<file path="src/rtl/ps2_pkg.sv">
// ps2_pkg: shared PS/2 FSM states, command bytes and default timing constants.
package ps2_pkg;
  typedef enum logic [2:0] {IDLE, INHIBIT, RTS, DATA, PARITY, STOP, ACK, WAIT_REL} ps2_state_e;
  localparam logic [7:0] CMD_SET_LED = 8'hED;
  localparam logic [7:0] CMD_ENABLE = 8'hF4;
  localparam logic [7:0] CMD_RESET = 8'hFF;
  localparam logic [7:0] ACK_BYTE = 8'hFA;
  localparam int INHIBIT_CYC_DEF = 6000;
  localparam int TIMEOUT_CYC_DEF = 750000;
  localparam int SYNC_STAGES_DEF = 2;
  function automatic logic odd_par(input logic [7:0] d);
    return ~^d;
  endfunction
endpackage

</file>
<file path="src/rtl/ps2_line_sync.sv">
// ps2_line_sync: synchronises raw PS/2 clock/data lines and flags ps2 clock falling edges.
module ps2_line_sync #(
  parameter int STAGES = 2
) (
  input  logic clk,
  input  logic reset_n,
  input  logic clk_i,
  input  logic dat_i,
  output logic clk_o,
  output logic dat_o,
  output logic fall_o
);
  logic [STAGES-1:0] clk_q, dat_q;
  logic prev_q;
  always_ff @(posedge clk)
    if (!reset_n) begin
      clk_q <= '1;
      dat_q <= '1;
      prev_q <= 1'b1;
    end else begin
      clk_q <= STAGES'({clk_q, clk_i});
      dat_q <= STAGES'({dat_q, dat_i});
      prev_q <= clk_o;
    end
  assign clk_o = clk_q[STAGES-1];
  assign dat_o = dat_q[STAGES-1];
  assign fall_o = prev_q & ~clk_o;
endmodule

</file>
<file path="src/rtl/ps2_host_tx.sv">
// ps2_host_tx: host-to-device PS/2 byte transmitter with inhibit, request-to-send, parity and ACK check.
module ps2_host_tx
  import ps2_pkg::*;
#(
  parameter int INHIBIT_CYC = INHIBIT_CYC_DEF,
  parameter int TIMEOUT_CYC = TIMEOUT_CYC_DEF,
  parameter int SYNC_STAGES = SYNC_STAGES_DEF
) (
  input  logic       clk,
  input  logic       reset_n,
  input  logic       tx_valid,
  input  logic [7:0] tx_data,
  output logic       tx_ready,
  output logic       tx_done,
  output logic       tx_err,
  output logic       busy,
  input  logic       ps2_clk_in,
  input  logic       ps2_dat_in,
  output logic       ps2_clk_oe,
  output logic       ps2_dat_oe
);
  localparam int IW = $clog2(INHIBIT_CYC + 1);
  localparam int TW = $clog2(TIMEOUT_CYC + 1);
  ps2_state_e state_q, state_d;
  logic [7:0] sh_q, sh_d;
  logic par_q, par_d, dat_q, dat_d;
  logic [3:0] idx_q, idx_d;
  logic [IW-1:0] inh_q, inh_d;
  logic [TW-1:0] to_q, to_d;
  logic clk_s, dat_s, fall, timeout;
  ps2_line_sync #(.STAGES(SYNC_STAGES)) u_sync (
    .clk    (clk),
    .reset_n(reset_n),
    .clk_i  (ps2_clk_in),
    .dat_i  (ps2_dat_in),
    .clk_o  (clk_s),
    .dat_o  (dat_s),
    .fall_o (fall)
  );
  // to_q only moves in RTS..WAIT_REL, so it is zero everywhere else
  assign timeout = (to_q == TW'(TIMEOUT_CYC)) & ~fall;
  assign tx_ready = state_q == IDLE;
  assign busy = state_q != IDLE;
  assign ps2_clk_oe = state_q inside {INHIBIT, RTS};
  assign ps2_dat_oe = ~timeout & ((state_q == RTS) | dat_q);
  always_comb begin
    state_d = state_q;
    sh_d = sh_q;
    par_d = par_q;
    dat_d = dat_q;
    idx_d = idx_q;
    tx_done = 1'b0;
    tx_err = 1'b0;
    inh_d = (state_q == INHIBIT && inh_q != IW'(INHIBIT_CYC)) ? inh_q + 1'b1 : inh_q;
    to_d = fall ? '0 : (state_q inside {[RTS:WAIT_REL]} && to_q != TW'(TIMEOUT_CYC)) ? to_q + 1'b1 : to_q;
    if (timeout) begin
      tx_err = 1'b1;
      dat_d = 1'b0;
      state_d = IDLE;
    end else
      case (state_q)
        IDLE: if (tx_valid) begin
          sh_d = tx_data;
          par_d = odd_par(tx_data);
          state_d = INHIBIT;
        end
        INHIBIT: if (inh_q == IW'(INHIBIT_CYC - 1)) state_d = RTS;
        RTS: begin
          dat_d = 1'b1;
          idx_d = '0;
          state_d = DATA;
        end
        DATA: if (fall) begin
          dat_d = ~sh_q[0];
          sh_d = sh_q >> 1;
          idx_d = idx_q + 1'b1;
          state_d = (idx_q == 4'd7) ? PARITY : DATA;
        end
        PARITY: if (fall) begin
          dat_d = ~par_q;
          state_d = STOP;
        end
        STOP: if (fall) begin
          dat_d = 1'b0;
          state_d = ACK;
        end
        ACK: if (fall) begin
          tx_err = dat_s;
          state_d = dat_s ? IDLE : WAIT_REL;
        end
        WAIT_REL: if (clk_s && dat_s) begin
          tx_done = 1'b1;
          state_d = IDLE;
        end
        default: state_d = IDLE;
      endcase
    if (state_d != state_q) begin
      inh_d = '0;
      to_d = '0;
    end
  end
  always_ff @(posedge clk)
    if (!reset_n) begin
      state_q <= IDLE;
      sh_q <= '0;
      par_q <= 1'b0;
      dat_q <= 1'b0;
      idx_q <= '0;
      inh_q <= '0;
      to_q <= '0;
    end else begin
      state_q <= state_d;
      sh_q <= sh_d;
      par_q <= par_d;
      dat_q <= dat_d;
      idx_q <= idx_d;
      inh_q <= inh_d;
      to_q <= to_d;
    end
endmodule

</file>
<file path="config.mk">
export PLATFORM = asap7
export DESIGN_NAME = ps2_host_tx
export DESIGN_NICKNAME = d
export VERILOG_FILES = /design/src/rtl/ps2_pkg.sv /design/src/rtl/ps2_line_sync.sv /design/src/rtl/ps2_host_tx.sv
export SDC_FILE = /design/constraint.sdc
export NUM_CORES = 1
export LEC_CHECK = 0
export BUFFER_PORTS_ARGS = -buffer_cell BUFx2_ASAP7_75t_R
export CORE_MARGIN = 1
export CORE_UTILIZATION = 35
export CORNER = BC
export CTS_CLUSTER_DIAMETER = 20
export DETAILED_ROUTE_END_ITERATION = 6
export GPL_TIMING_DRIVEN = 1
export HOLD_SLACK_MARGIN = 3.0
export MAX_ROUTING_LAYER = M5
export REMOVE_ABC_BUFFERS = 1
export SYNTH_ARGS = -nofsm -noshare
export SYNTH_HDL_FRONTEND = slang
export SYNTH_HIERARCHICAL = 1
export SYNTH_MINIMUM_KEEP_SIZE = 0
export SYNTH_SLANG_ARGS = --single-unit
</file>
<file path="constraint.sdc">
# times in ps, capacitances in fF
create_clock -name clk -period 410 [get_ports clk]
set_input_delay 82 -clock clk [delete_from_list [all_inputs] [get_ports clk]]
set_output_delay 82 -clock clk [all_outputs]
set_load 5 [all_outputs]
</file>
Yosys cells after proc, flatten, opt, wreduce, memory -nomap -nowiden
Index checks and enable logic that the tools add are counted.
{ "totals": {"elab_cells": 86, "ff_bits": 55} }
{ "op_classes": {"n_bitwise": 10, "n_lt_le_gt_ge": 2, "eq_ne": 17, "reduce_logical": 18, "add_sub_neg": 3, "mux": 26} }
{ "op_table": {"columns": ["cell", "count"], "rows": [
  ["$mux 3", 10],
  ["$pmux 3 s8", 1],
  ["$add 20x1->20 const B", 1],
  ["$eq 20x20->1 const B", 1],
  ["$ne 20x20->1 const B", 1],
  ["$mux 8", 2],
  ["$pmux 8 s2", 1],
  ["$add 13x1->13 const B", 1],
  ["$eq 13x13->1 const B", 1],
  ["$ne 13x13->1 const B", 1],
  ["$eq 3x3->1 const B", 4],
  ["$mux 1", 9],
  ["$ne 2x2->1 const B", 4],
  ["$pmux 4 s2", 1],
  ["$reduce_and 4->1", 2],
  ["$reduce_xnor 8->1", 1],
  ["$eq 3x2->1 const B", 2],
  ["$not 1->1", 6],
  ["$reduce_and 3->1", 2],
  ["$reduce_bool 2->1", 3],
  ["$add 4x1->4 const B", 1],
  ["$eq 4x3->1 const B", 1],
  ["$logic_and 1x1->1", 4],
  ["$mux 4", 1],
  ["other kinds (12)", 15]
]} }

Logic depth before layout (Yosys ltp)
Gate-level depths: netlist of the first run.
{ "depth": {"depth_word": 7, "mapped_depth": 10} }

By module
Netlist of the first run, hierarchy kept.
{ "by_module_without_submodules": {"columns": ["mod", "cells_each", "n_inst", "area_each_um2"], "rows": [
  ["ps2_host_tx", 335, 1, 44.469],
  ["ps2_line_sync", 16, 1, 2.799]
]} }

Worst setup path before layout of the first run
Ideal clock, no wire load.
{ "synth_timing": {"path_kind": "register to register", "startpoint": "register inh_q[0]", "endpoint": "register to_q[16]", "arrival_ps": 240.7, "setup_time_ps": 15.4, "slack_ps": 153.9, "synth_period_minus_slack_ps": 256.1, "n_path_buf": 1, "path_stages_with_launch": 8, "cell_sequence": "DFFHQNx1 > OR4x1 > OR4x1 > OR3x1 > AO32x1 > AOI211x1 > BUFx6f > AND5x2"} }
{ "synth_between": {"elab_chain_cells": 6} }
{ "synth_rtl": {"columns": ["element", "line", "rtl"], "rows": [
  ["start: declaration", "ps2_host_tx.sv:28", "logic [IW-1:0] inh_q, inh_d;"],
  ["start signal: assignment", "ps2_host_tx.sv:117", "inh_q <= inh_d;"],
  ["$eq 13x13->1", "ps2_host_tx.sv:67", "INHIBIT: if (inh_q == IW'(INHIBIT_CYC - 1)) state_d = RTS;"],
  ["$mux 3", "ps2_host_tx.sv:67", null],
  ["$pmux 3 s8", "ps2_host_tx.sv:61", "case (state_q)"],
  ["$mux 3", "ps2_host_tx.sv:56", "if (timeout) begin"],
  ["$ne 3x3->1", "ps2_host_tx.sv:97", "if (state_d != state_q) begin"],
  ["$reduce_or 3->1 (no source line)", null, null],
  ["end signal: assignment", "ps2_host_tx.sv:118", "to_q <= to_d;"],
  ["end: declaration", "ps2_host_tx.sv:29", "logic [TW-1:0] to_q, to_d;"]
]} }
No other way between the ends.
A chain may end at the register's enable or synchronous reset.

Worst setup path in the final report of the first run
{ "layout_timing": {"startpoint": "register u_sync.clk_q[1]", "endpoint": "output tx_err"} }
{ "layout_between": {"elab_chain_cells": 5} }
{ "layout_rtl": {"columns": ["element", "line", "rtl"], "rows": [
  ["start: declaration", "ps2_line_sync.sv:13", "logic [STAGES-1:0] clk_q, dat_q;"],
  ["start signal: assignment", "ps2_line_sync.sv:21", "clk_q <= STAGES'({clk_q, clk_i});"],
  ["$not 1->1 *", "ps2_line_sync.sv:27", "assign fall_o = prev_q & ~clk_o;"],
  ["$and 1x1->1 *", "ps2_line_sync.sv:27", null],
  ["via fall", "ps2_host_tx.sv:30", "logic clk_s, dat_s, fall, timeout;"],
  ["$mux 1 / $not 1->1 (equally long branches)", "ps2_host_tx.sv:87, ps2_host_tx.sv:41", null],
  ["$mux 1 / $and 1x1->1 (equally long branches)", "ps2_host_tx.sv:61, ps2_host_tx.sv:41", null],
  ["$mux 1 *", "ps2_host_tx.sv:56", null],
  ["end: declaration", "ps2_host_tx.sv:15", "output logic tx_err,"]
]} }
The timed path passes the listed nets; every way through them passes the cells marked *.

==> summary.md, run 1 <==
| Metric | Value |
|---|---|
| First-pass GRT wire length | 1300 µm |
| Drt first pass iters | 4 |
| Fillcell total | 635 |
| Congestion Overflow GR | 0 |
| Synth cell types | 37 |
| Startpoint Class | flip-flop |
| Status | finished, final reports clean |
| Min-delay src | u_sync/clk_q[0] |
| Vias in the first global route | 2889 |
| Top cell type's share of synthesized area | 0.339 |
| Cell Area, Placed | 48.9 µm² |
| HP Class | flip-flop to flip-flop |
| Fin worst setup slack | 58.6 ps |
| Port bufs | 18 |
| Layout Area Growth over Synthesis | 6.54% |
| Dpl cells | 431 |
| CTS tree | done |
| Final Setup Violations | 0 |
| Layout Cells excl Fill | 439 |
| Reg2Reg Depth | 6 |
| Post-CTS setup buffer count | 0 |
| Final Hold Fails | 0 |
| Top FF cell, synth | DFFHQNx1 |
| I/O pin cnt | 19 |
| Clock skew | 4.68 ps |
| Vias | 3031 |
| Longest Clk Path Bufs | 2 |
| WL M2 | 354 µm |
| Cell Area, Synth | 47.3 µm² |
| Register area share after synthesis | 0.339 |
| DRT antenna net count | 0 |
| Slew Limit Fails | 0 |
| DRC Markers | 0 |
| DP Worst Slack | 98.8 ps |
| Cell Chain, Critical Path | INVx3 > NOR2x2 > INVx1 > NAND3x1 > NOR3x1 > AO21x1 > BUFx2 |
| Root buffer cell | BUFx4 |
| Fmax | 2850 MHz |
| Core Box Area | 131 µm² |
| DR WL M3 | 352 µm |
| Crit path kind | flip-flop to output port |
| Relative slew slack | 0.657 |
| DR top layer | M5 |
| Ant. Diodes | 0 |
| Overall Global Routing Usage | 0.0705 |
| Cell count of the worst hold path | 1 |
| Commonest cells post-synth | DFFHQNx1, NAND2x1, INVx1 |
| Layout cell share with drive strength beyond 1 | 0.324 |
| Clk sinks | 55 |
| Worst r2r src | to_q[12] |
| Gpl congestion | 0.559 |
| Final worst-path cycle share | 0.857 |
| FFs w/ async S/R, synth | 0 |
| Iteration-0 DRC count of the detailed router | 78 |
| Die ar. | 186 µm² |
| Clock Latency Late Sink | 48 ps |
| Dpl hpwl | 518 µm |
| Largest area contributor in the netlist | DFFHQNx1 |
| Crit path max fanout | 14 |
| Arr. time, crit path | 269 ps |
| Leakage power | 30.6 nW |
| PwrDens | 8710 nW/µm² |
| Min Tclk post-route | 351 ps |
| Reg-to-Reg End | to_q[3] |
| Fin nets | 367 |
| M4 WL post-DR | 46 µm |
| CP peak stage delay | 52 ps |
| Largest net degree at the start of global routing | 34 |
| Flops & latches, synth | 55 |
| Setup crit end kind | output port |
| Drt via density | 6.90 |
| Total routed wirelength | 768 µm |
| Post-CTS Resized | 0 |
| Synthesized instance count | 351 |
| WL/cell | 1.75 µm |
| CP Buf/Inv Count | 3 |
| Required @ worst endpoint | 328 ps |
| Register-to-register setup slack | 98 ps |
| Num rows | 42 |
| Post-CTS Hold Fix Bufs | 0 |
| Fin area | 50.4 µm² |
| Crit-path leading delay family | buffers and inverters |
| Top-count cell post-synth | DFFHQNx1 |
| Peak supply drop | 0.00243 V |
| CTS buffer count | 5 |
| Hold endpoint | u_sync/clk_q[1] |
| Starting Density | 0.361 |
| Die Span Y | 13.6 µm |
| Measured slew at the worst slew-check pin | 110 ps |
| RSZ-0062 raised after global routing | false |
| Die Wd | 13.6 µm |
| Avg Cell Area, Syn | 0.135 µm² |
| Setup_tns | 0 ps |
| Max cap viols | 0 |
| Largest cells by area after synthesis | DFFHQNx1, NAND2x1, AND5x2 |
| H-tree depth | 2 |
| Reg clk slew, reported paths | 24 ps |
| Worst hold slack | 32.3 ps |
| Synth warnings | 33 |
| Critical-path top delay cell | DFFHQNx1 |
## sequential cells by signal, indices dropped and copies added, names as in the netlist
register       cells
idx_q              4
par_q              1
state_q            3
dat_q              1
sh_q               8
inh_q             13
to_q              20
u_sync/dat_q       2
u_sync/prev_q      1
u_sync/clk_q       2
## worst reg2reg max path, stage delays in order (launching register included)
cell	delay, ps
DFFHQNx1	46
OR3x1	28
OR3x1	29
OR4x1	53
OA211x2	48
XNOR2x2	57
AND5x1	43
## routing by layer
metal / vias up / track usage
M1: 1248 / -
M2: 1641 / 0.130
M3: 128 / 0.101
M4: 14 / 0.0188
M5: 0 / 0.0151
M6: 0 / -
M7: - / -
## report_power, final
part           switching, W  internal [W]
clock network     0.0000743     0.0000967
registers        0.00000507      0.000207
logic             0.0000318     0.0000241
total              0.000111      0.000327
## per-stage QoR
step           total power [W]   util
3_5_place_dp          0.000276  0.373
4_1_cts               0.000441  0.384
5_1_grt               0.000451  0.384
3_3_place_gp          0.000276  0.373
2_1_floorplan         0.000264      -
6_report              0.000439  0.384
## worst max-delay path by stage
| stage | from | end | slack [ps] | cells past startpoint |
|---|---|---|---|---|
| finish | u_sync/clk_q[1] | tx_err | 59 | 7 |
| floorplan | state_q[1] | to_q[1] | 35 | 6 |
| detailed placement | to_q[12] | to_q[2] | 99 | 6 |
| CTS | u_sync/clk_q[1] | tx_err | 58 | 7 |
| global placement | to_q[7] | to_q[3] | 102 | 6 |
| global route | u_sync/clk_q[1] | tx_err | 50 | 7 |
## kinds of logic after synthesis
kind of cell / Yosys count / synth area share
xor gates and xnor gates: 22 / 0.0746
DFF: 55 / 0.339
AOI/OAI and AO/OA: 60 / 0.147
and+or+nand+nor: 160 / 0.360
buffers and inverters: 54 / 0.0799
## layout make-up
cell class,instances,area [µm²],area share
clock buffers,7,1.39,0.0275
clock inverters,1,0.117,0.00232
well taps,84,2.45,0.0486
repair buffers,22,1.66,0.0330
flip-flops and latches,55,16.0,0.318
inverters,28,1.25,0.0249
multi-input cells,242,27.5,0.545
## cells in the final DEF, fill, tap and decap left out, types with 5 or more instances in the layout
master    instances
AO21x1            9
OR3x1            20
AND5x1            5
INVx1            27
OAI21x1           8
XOR2x2           10
AND4x1           17
BUFx2            18
NAND2x2           5
DFFHQNx1         55
AOI21x1           8
AND3x1           17
AND2x2            7
OA211x2          12
XNOR2x2          12
OR2x2             9
NAND2x1          38
AND5x2            8
OR4x1            16
BUFx4             5
OA21x2           15
NOR2x1            8
Power figures use the tool's default switching activity.
==> inputs of run 2 (changes only) <==
Settings changed: ABC_AREA set to 1, CAP_MARGIN set to 20.
Clock period 410 ps to 390 ps, I/O delays scaled along.
==> summary.md, run 2 <==
| Metric | Value |
|---|---|
| Status | finished, final reports clean (unchanged) |
| Synth cell types | 31 (was 37) |
| Layout Utilization | 0.384 (about the same) |
| Compound-Gate Fraction of Synth Area | 0.125 (was 0.147) |
| Die Wd | 14.7 µm (was 13.6 µm) |
| Required @ worst endpoint | 312 ps (was 328 ps) |
| Top FF cell, synth | DFFHQNx1 (unchanged) |
| Biggest register | to_q (unchanged) |
| Synth warnings | 33 (unchanged) |
| Number of flip-flops under the largest register name | 20 (unchanged) |
| Longest Clk Path Bufs | 2 (unchanged) |
| Startpoint Class | flip-flop (unchanged) |
| Fin nets | 467 (was 367) |
| Crit path kind | flip-flop to output port (unchanged) |
| DRT antenna net count | 0 (unchanged) |
| Psw | 0.000123 W (was 0.000111 W) |
| Peak supply drop | 0.00282 V (was 0.00243 V) |
| Port bufs | 18 (unchanged) |
| Drt via density | 5.83 (was 6.90) |
| Iteration-0 DRC count of the detailed router | 32 (was 78) |
| Layout cell share with drive strength beyond 1 | 0.349 (was 0.324) |
| Setup crit end kind | output port (unchanged) |
| Post-CTS Resized | 0 (unchanged) |
| DP Worst Slack | 88.0 ps (was 98.8 ps) |
| Most frequent cells in the layout | NOR2x1, NAND2x1, DFFHQNx1, INVx1, NOR2x2 (was DFFHQNx1, NAND2x1, INVx1, OR3x1, BUFx2) |
| DRC Markers | 0 (unchanged) |
| Largest family of logic cells by synthesized area | simple AND/OR/NAND/NOR gates (unchanged) |
| Num rows | 46 (was 42) |
| Die ar. | 217 µm² (was 186 µm²) |
| Drt first pass iters | 3 (was 4) |
| Setup_tns | 0 ps (unchanged) |
| Vias in the first global route | 3194 (was 2889) |
| Arr. time, crit path | 242 ps (was 269 ps) |
| Largest net degree at the start of global routing | 21 (was 34) |
| Cell Area, Placed | 59.1 µm² (was 48.9 µm²) |
| XOR/XNOR Fraction of Synth Area | 0.0962 (was 0.0746) |
| Root buffer cell | BUFx4 (unchanged) |
| Top-count cell post-synth | NOR2x1 (was DFFHQNx1) |
| Post-CTS setup buffer count | 0 (unchanged) |
| Fin worst setup slack | 69.9 ps (was 58.6 ps) |
| First-pass GRT wire length | 1390 µm (was 1300 µm) |
| CTS buffer count | 5 (unchanged) |
| Min Tclk post-route | 320 ps |
| Measured slew at the worst slew-check pin | 115 ps (was 110 ps) |
| PnR Total Power | 0.000437 W (was 0.000439 W) |
| FFs w/ async S/R, synth | 0 (unchanged) |
| Commonest cells post-synth | NOR2x1, NAND2x1, DFFHQNx1 (was DFFHQNx1, NAND2x1, INVx1) |
| Cell Area, Synth | 56.7 µm² (was 47.3 µm²) |
| Layout Area Growth over Synthesis | 6.72% (was 6.54%) |
| Final Hold Fails | 0 (unchanged) |
| Clock Latency Late Sink | 46 ps (was 48 ps) |
| WL/cell | 1.49 µm (was 1.75 µm) |
| H-tree depth | 2 (unchanged) |
| Avg Cell Area, Syn | 0.129 µm² (was 0.135 µm²) |
| Reg clk slew, reported paths | 25 ps (was 24 ps) |
| Die Span Y | 14.7 µm (was 13.6 µm) |
| Congestion Overflow GR | 0 (unchanged) |
| Final worst-path cycle share | 0.821 |
| Clk sinks | 55 (unchanged) |
| Largest area contributor in the netlist | DFFHQNx1 (unchanged) |
| Synthesized instance count | 439 (was 351) |
| Gpl congestion | 0.577 (was 0.559) |
| Register area share after synthesis | 0.283 (was 0.339) |
| Vias | 3189 (was 3031) |
| RSZ-0062 raised after global routing | false (unchanged) |
| Leakage power | 37.0 nW (was 30.6 nW) |
| Top cell type's share of synthesized area | 0.283 (was 0.339) |
| Fmax | 3120 MHz |
| Overall Global Routing Usage | 0.0641 (was 0.0705) |
| HP Class | flip-flop to flip-flop (unchanged) |
| Max cap viols | 0 (unchanged) |
| Ant. Diodes | 0 (unchanged) |
| Sequential power share | 0.511 (was 0.483) |
| Commonest non-fill, non-tap cell in the layout | NOR2x1 (was DFFHQNx1) |
| I/O pin cnt | 19 (unchanged) |
| Clock skew | 3.36 ps (was 4.68 ps) |
| Final Setup Violations | 0 (unchanged) |
| PwrDens | 7220 nW/µm² (was 8710 nW/µm²) |
| Synthesized-area fraction occupied by adder cells | 0 (unchanged) |
| Starting Density | 0.360 (was 0.361) |
| CTS tree | done (unchanged) |
| Sw Ratio | 0.282 (was 0.253) |
| Clock power frac | 0.347 (was 0.390) |
| Relative slew slack | 0.642 (was 0.657) |
| Total routed wirelength | 817 µm (was 768 µm) |
| Internal power | 0.000314 W (was 0.000327 W) |
| Largest cells by area after synthesis | DFFHQNx1, NOR2x2, NOR2x1 (was DFFHQNx1, NAND2x1, AND5x2) |
| Dpl hpwl | 637 µm (was 518 µm) |
| Fin area | 60.5 µm² (was 50.4 µm²) |
| Combinational Power Share | 0.142 (was 0.128) |
| Flops & latches, synth | 55 (unchanged) |
| Core Box Area | 158 µm² (was 131 µm²) |
| Simple-Gate Fraction of Synth Area | 0.411 (was 0.360) |
| Slew Limit Fails | 0 (unchanged) |
| Post-CTS Hold Fix Bufs | 0 (unchanged) |
| Crit path max fanout | 8 (was 14) |
| Top Registers | to_q: 20 flops, inh_q: 13 flops, sh_q: 8 flops (unchanged) |
run 2: cell types whose count changed after synthesis, moves of 9 or more:
cell     change
NOR2x1      +49
NOR2x2      +35
NAND2x1     +18
OR3x1       -18
INVx1       +17
XOR2x2      +17
AND4x1      -16
OR4x1       -16
NAND3x1     +11
INVx2       +10
BUFx2        -9
run 2: logic make-up after synthesis:
kind of cell,count (synthesis)
XOR/XNOR,34
flip-flops,55
buffers and inverters,71
AND/OR/NAND/NOR,214
AO/OA/AOI/OAI,65
run 2: power by group through the flow:
stage | Sequential, W | Clock, W | Combinational, W
3_3_place_gp | 0.000232 | 0 | 0.0000619
3_5_place_dp | 0.000232 | 0 | 0.0000623
2_1_floorplan | 0.000232 | 0 | 0.0000500
4_1_cts | 0.000223 | 0.000155 | 0.0000625
6_report | 0.000223 | 0.000151 | 0.0000620
5_1_grt | 0.000224 | 0.000161 | 0.0000646
run 2: critical path, stage by stage (launching register included):
cell	delay (ps)
DFFHQNx1	57
NOR2x2	17
NAND2x1	11
NOR2x1	15
INVx2	9
NOR2x2	14
NAND2x2	21
INVx2	10
AO21x1	17
BUFx2	19
run 2: area by class of cell:
class / count / area (µm²)
timing repair buffer: 22 / 1.72
multi-input combinational: 313 / 35.9
clock buffer: 6 / 0.948
inverter: 57 / 2.77
fill: 762 / 97.1
sequential: 55 / 16.0
tap: 92 / 2.68
clock inverter: 2 / 0.467
run 2: routing by layer:
metal | wire (µm) | track usage | vias up
M1 | - | - | 1389
M5 | 17 | 0.0133 | 0
M7 | 0 | - | -
M2 | 360 | 0.112 | 1688
M4 | 41 | 0.0143 | 21
M6 | 0 | - | 0
M3 | 398 | 0.0995 | 91
run 2: through the flow:
stage / hold slack (ps) / cells
3_3_place_gp: 33.8 / 539
3_5_place_dp: 33.9 / 539
5_1_grt: 35.0 / 547
2_1_floorplan: 33.2 / 425
4_1_cts: 34.6 / 547
6_report: 34.5 / 547
run 2: path summary, 6_finish.rpt:
path	startpoint	endpoint	slack (ps)	cells after the start
hold reg to reg	u_sync/dat_q[0]	u_sync/dat_q[1]	34	1
hold / removal	u_sync/dat_q[0]	u_sync/dat_q[1]	34	1
setup reg to reg	u_sync/clk_q[1]	to_q[2]	90	13
setup / recovery	to_q[16]	tx_err	70	9
==> inputs of run 3 (changes only) <==
Clock period 390 ps to 320 ps, I/O delays scaled along.
==> summary.md, run 3 (synthesized netlist as in run 2, its figures left out) <==
| Metric | Value |
|---|---|
| Status | finished, final reports clean (unchanged) |
| Drt via density | 5.77 (was 5.83) |
| Core Box Area | 158 µm² (unchanged) |
| Vias in the first global route | 3195 (was 3194) |
| HP Class | input port to flip-flop (was flip-flop to flip-flop) |
| Crit path kind | flip-flop to output port (unchanged) |
| Top Registers | to_q: 20 flops, inh_q: 13 flops, sh_q: 8 flops (unchanged) |
| Number of flip-flops under the largest register name | 20 (unchanged) |
| Slew Limit Fails | 0 (unchanged) |
| Final Setup Violations | 0 (unchanged) |
| Reg clk slew, reported paths | 21 ps (was 25 ps) |
| DRT antenna net count | 0 (unchanged) |
| WL/cell | 1.46 µm (was 1.49 µm) |
| Required @ worst endpoint | 256 ps (was 312 ps) |
| Fillcell total | 786 (was 762) |
| Drt first pass iters | 3 (unchanged) |
| DR WL M3 | 395 µm (was 398 µm) |
| Multi-input gate area | 35.9 µm² (unchanged) |
| Min Tclk post-route | 303 ps |
| Largest net degree at the start of global routing | 21 (unchanged) |
| Congestion Overflow GR | 0 (unchanged) |
| Num rows | 46 (unchanged) |
| Clock power frac | 0.302 (was 0.347) |
| Sequential power share | 0.541 (was 0.511) |
| Root buffer cell | BUFx4 (unchanged) |
| Fin nets | 469 (was 467) |
| Arr. time, crit path | 239 ps (was 242 ps) |
| Sw Ratio | 0.273 (was 0.282) |
| M4 WL post-DR | 26 µm (was 41 µm) |
| Measured slew at the worst slew-check pin | 113 ps (was 115 ps) |
| CTS tree | done (unchanged) |
| Longest Clk Path Bufs | 2 (unchanged) |
| First-pass GRT wire length | 1410 µm (was 1390 µm) |
| Reg area | 16.0 µm² (unchanged) |
| Startpoint Class | flip-flop (unchanged) |
| Final worst-path cycle share | 0.946 |
| Clock skew | 3.57 ps (was 3.36 ps) |
| Gpl congestion | 0.568 (was 0.577) |
| Final Hold Fails | 0 (unchanged) |
| Setup_tns | 0 ps (unchanged) |
| DRC Markers | 0 (unchanged) |
| Biggest register | to_q (unchanged) |
| Fin worst setup slack | 17.2 ps (was 69.9 ps) |
| Dpl cells | 541 (was 539) |
| Crit-path leading delay family | simple AND/OR/NAND/NOR gates (unchanged) |
| Commonest non-fill, non-tap cell in the layout | NOR2x1 (unchanged) |
| Starting Density | 0.360 (unchanged) |
| Internal power | 0.000363 W (was 0.000314 W) |
| Layout cell share with drive strength beyond 1 | 0.352 (was 0.349) |
| Combinational Power Share | 0.157 (was 0.142) |
| CTS buffer count | 5 (unchanged) |
| Relative slew slack | 0.648 (was 0.642) |
| Vias | 3168 (was 3189) |
| Peak supply drop | 0.00247 V (was 0.00282 V) |
| Ant. Diodes | 0 (unchanged) |
| Post-CTS setup buffer count | 0 (unchanged) |
| Fmax | 3300 MHz |
| PwrDens | 8300 nW/µm² (was 7220 nW/µm²) |
| Clk sinks | 55 (unchanged) |
| Iteration-0 DRC count of the detailed router | 93 (was 32) |
| Overall Global Routing Usage | 0.0658 (was 0.0641) |
| Crit path max fanout | 8 (unchanged) |
| Layout Area Growth over Synthesis | 6.20% (was 6.72%) |
| Post-CTS Resized | 0 (unchanged) |
| Setup crit end kind | output port (unchanged) |
| Dpl hpwl | 634 µm (was 637 µm) |
| WL M2 | 357 µm (was 360 µm) |
| Die ar. | 217 µm² (unchanged) |
| CP peak stage delay | 52 ps (was 57 ps) |
| Clock Latency Late Sink | 46 ps (about the same) |
| H-tree depth | 2 (unchanged) |
| Port bufs | 18 (unchanged) |
| Post-CTS Hold Fix Bufs | 0 (unchanged) |
| CP Buf/Inv Count | 3 (unchanged) |
| Leakage power | 37.0 nW (about the same) |
| I/O pin cnt | 19 (unchanged) |
| Total routed wirelength | 804 µm (was 817 µm) |
| Layout Utilization | 0.382 (was 0.384) |
| Max cap viols | 0 (unchanged) |
| Die Span Y | 14.7 µm (unchanged) |
| Critical-path top delay cell | DFFHQNx1 (unchanged) |
| DP Worst Slack | 32.4 ps (was 88.0 ps) |
| Cell Chain, Critical Path | NOR2x1 > NAND2x1 > NOR2x1 > INVx2 > NOR2x2 > NAND2x2 > INVx2 > AO21x1 > BUFx2 (was NOR2x2 > NAND2x1 > NOR2x1 > INVx2 > NOR2x2 > NAND2x2 > INVx2 > AO21x1 > BUFx2) |
| Most frequent cells in the layout | NOR2x1, NAND2x1, DFFHQNx1, INVx1, NOR2x2 (unchanged) |
| Die Wd | 14.7 µm (unchanged) |
| RSZ-0062 raised after global routing | false (unchanged) |
| Layout Cells excl Fill | 549 (was 547) |
| Psw | 0.000136 W (was 0.000123 W) |
-- run 3: cell count changes in the layout (fill, tap and decap cells not counted) --
cell,change
BUFx12,+1
BUFx2,+2
BUFx24,-1
BUFx3,+1
BUFx6f,+1
CKINVDCx6p67,-1
INVx6,-1
-- run 3: metal layers --
layer | track usage | vias to the layer above | part of all wire
M1 | - | 1393 | -
M2 | 0.113 | 1691 | 0.44
M3 | 0.101 | 61 | 0.49
M4 | 0.0143 | 23 | 0.032
M5 | 0.0183 | 0 | 0.031
M6 | - | 0 | 0
M7 | - | - | 0
-- run 3: worst paths after layout --
| path | startpoint | to | slack [ps] | cells past startpoint |
|---|---|---|---|---|
| worst max-delay path | to_q[5] | tx_err | 17 | 9 |
| worst min-delay path | ps2_clk_in | u_sync/clk_q[0] | 28 | 3 |
| worst max register to register | u_sync/clk_q[1] | to_q[4] | 29 | 13 |
| worst min register to register | u_sync/clk_q[0] | u_sync/clk_q[1] | 31 | 1 |
-- run 3: worst reg2reg max path, delay by kind of cell, from the launching register on --
family / cells / stage delay, ps
buffers and inverters: 3 / 56
AND/OR/NAND/NOR: 7 / 125
flip-flops: 1 / 53
AO/OA/AOI/OAI: 3 / 46
-- run 3: area by class of cell --
cell class	instances	share of cell area
clock buffers	8	0.0148
inverters	57	0.0460
multi-input cells	313	0.596
flip-flops and latches	55	0.266
well taps	92	0.0446
repair buffers	24	0.0325
-- run 3: power groups by stage --
stage / logic [W] / clock network (W) / registers [W]
floorplan: 0.0000609 / 0 / 0.000282
finish: 0.0000784 / 0.000151 / 0.000270
global route: 0.0000821 / 0.000163 / 0.000271
global placement: 0.0000784 / 0 / 0.000281
CTS: 0.0000788 / 0.000156 / 0.000270
detailed placement: 0.0000786 / 0 / 0.000281
-- run 3: stage by stage --
| step | power [W] | hold WS (ps) | instance area, µm² |
|---|---|---|---|
| after global placement | 0.000359 | 33.8 | 59.3 |
| after detailed placement | 0.000359 | 34.3 | 59.3 |
| after CTS | 0.000505 | 26.1 | 60.2 |
| after global routing | 0.000516 | 25.0 | 60.2 |
| after floorplan | 0.000343 | 33.2 | 54.7 |
| final | 0.000499 | 27.9 | 60.2 |
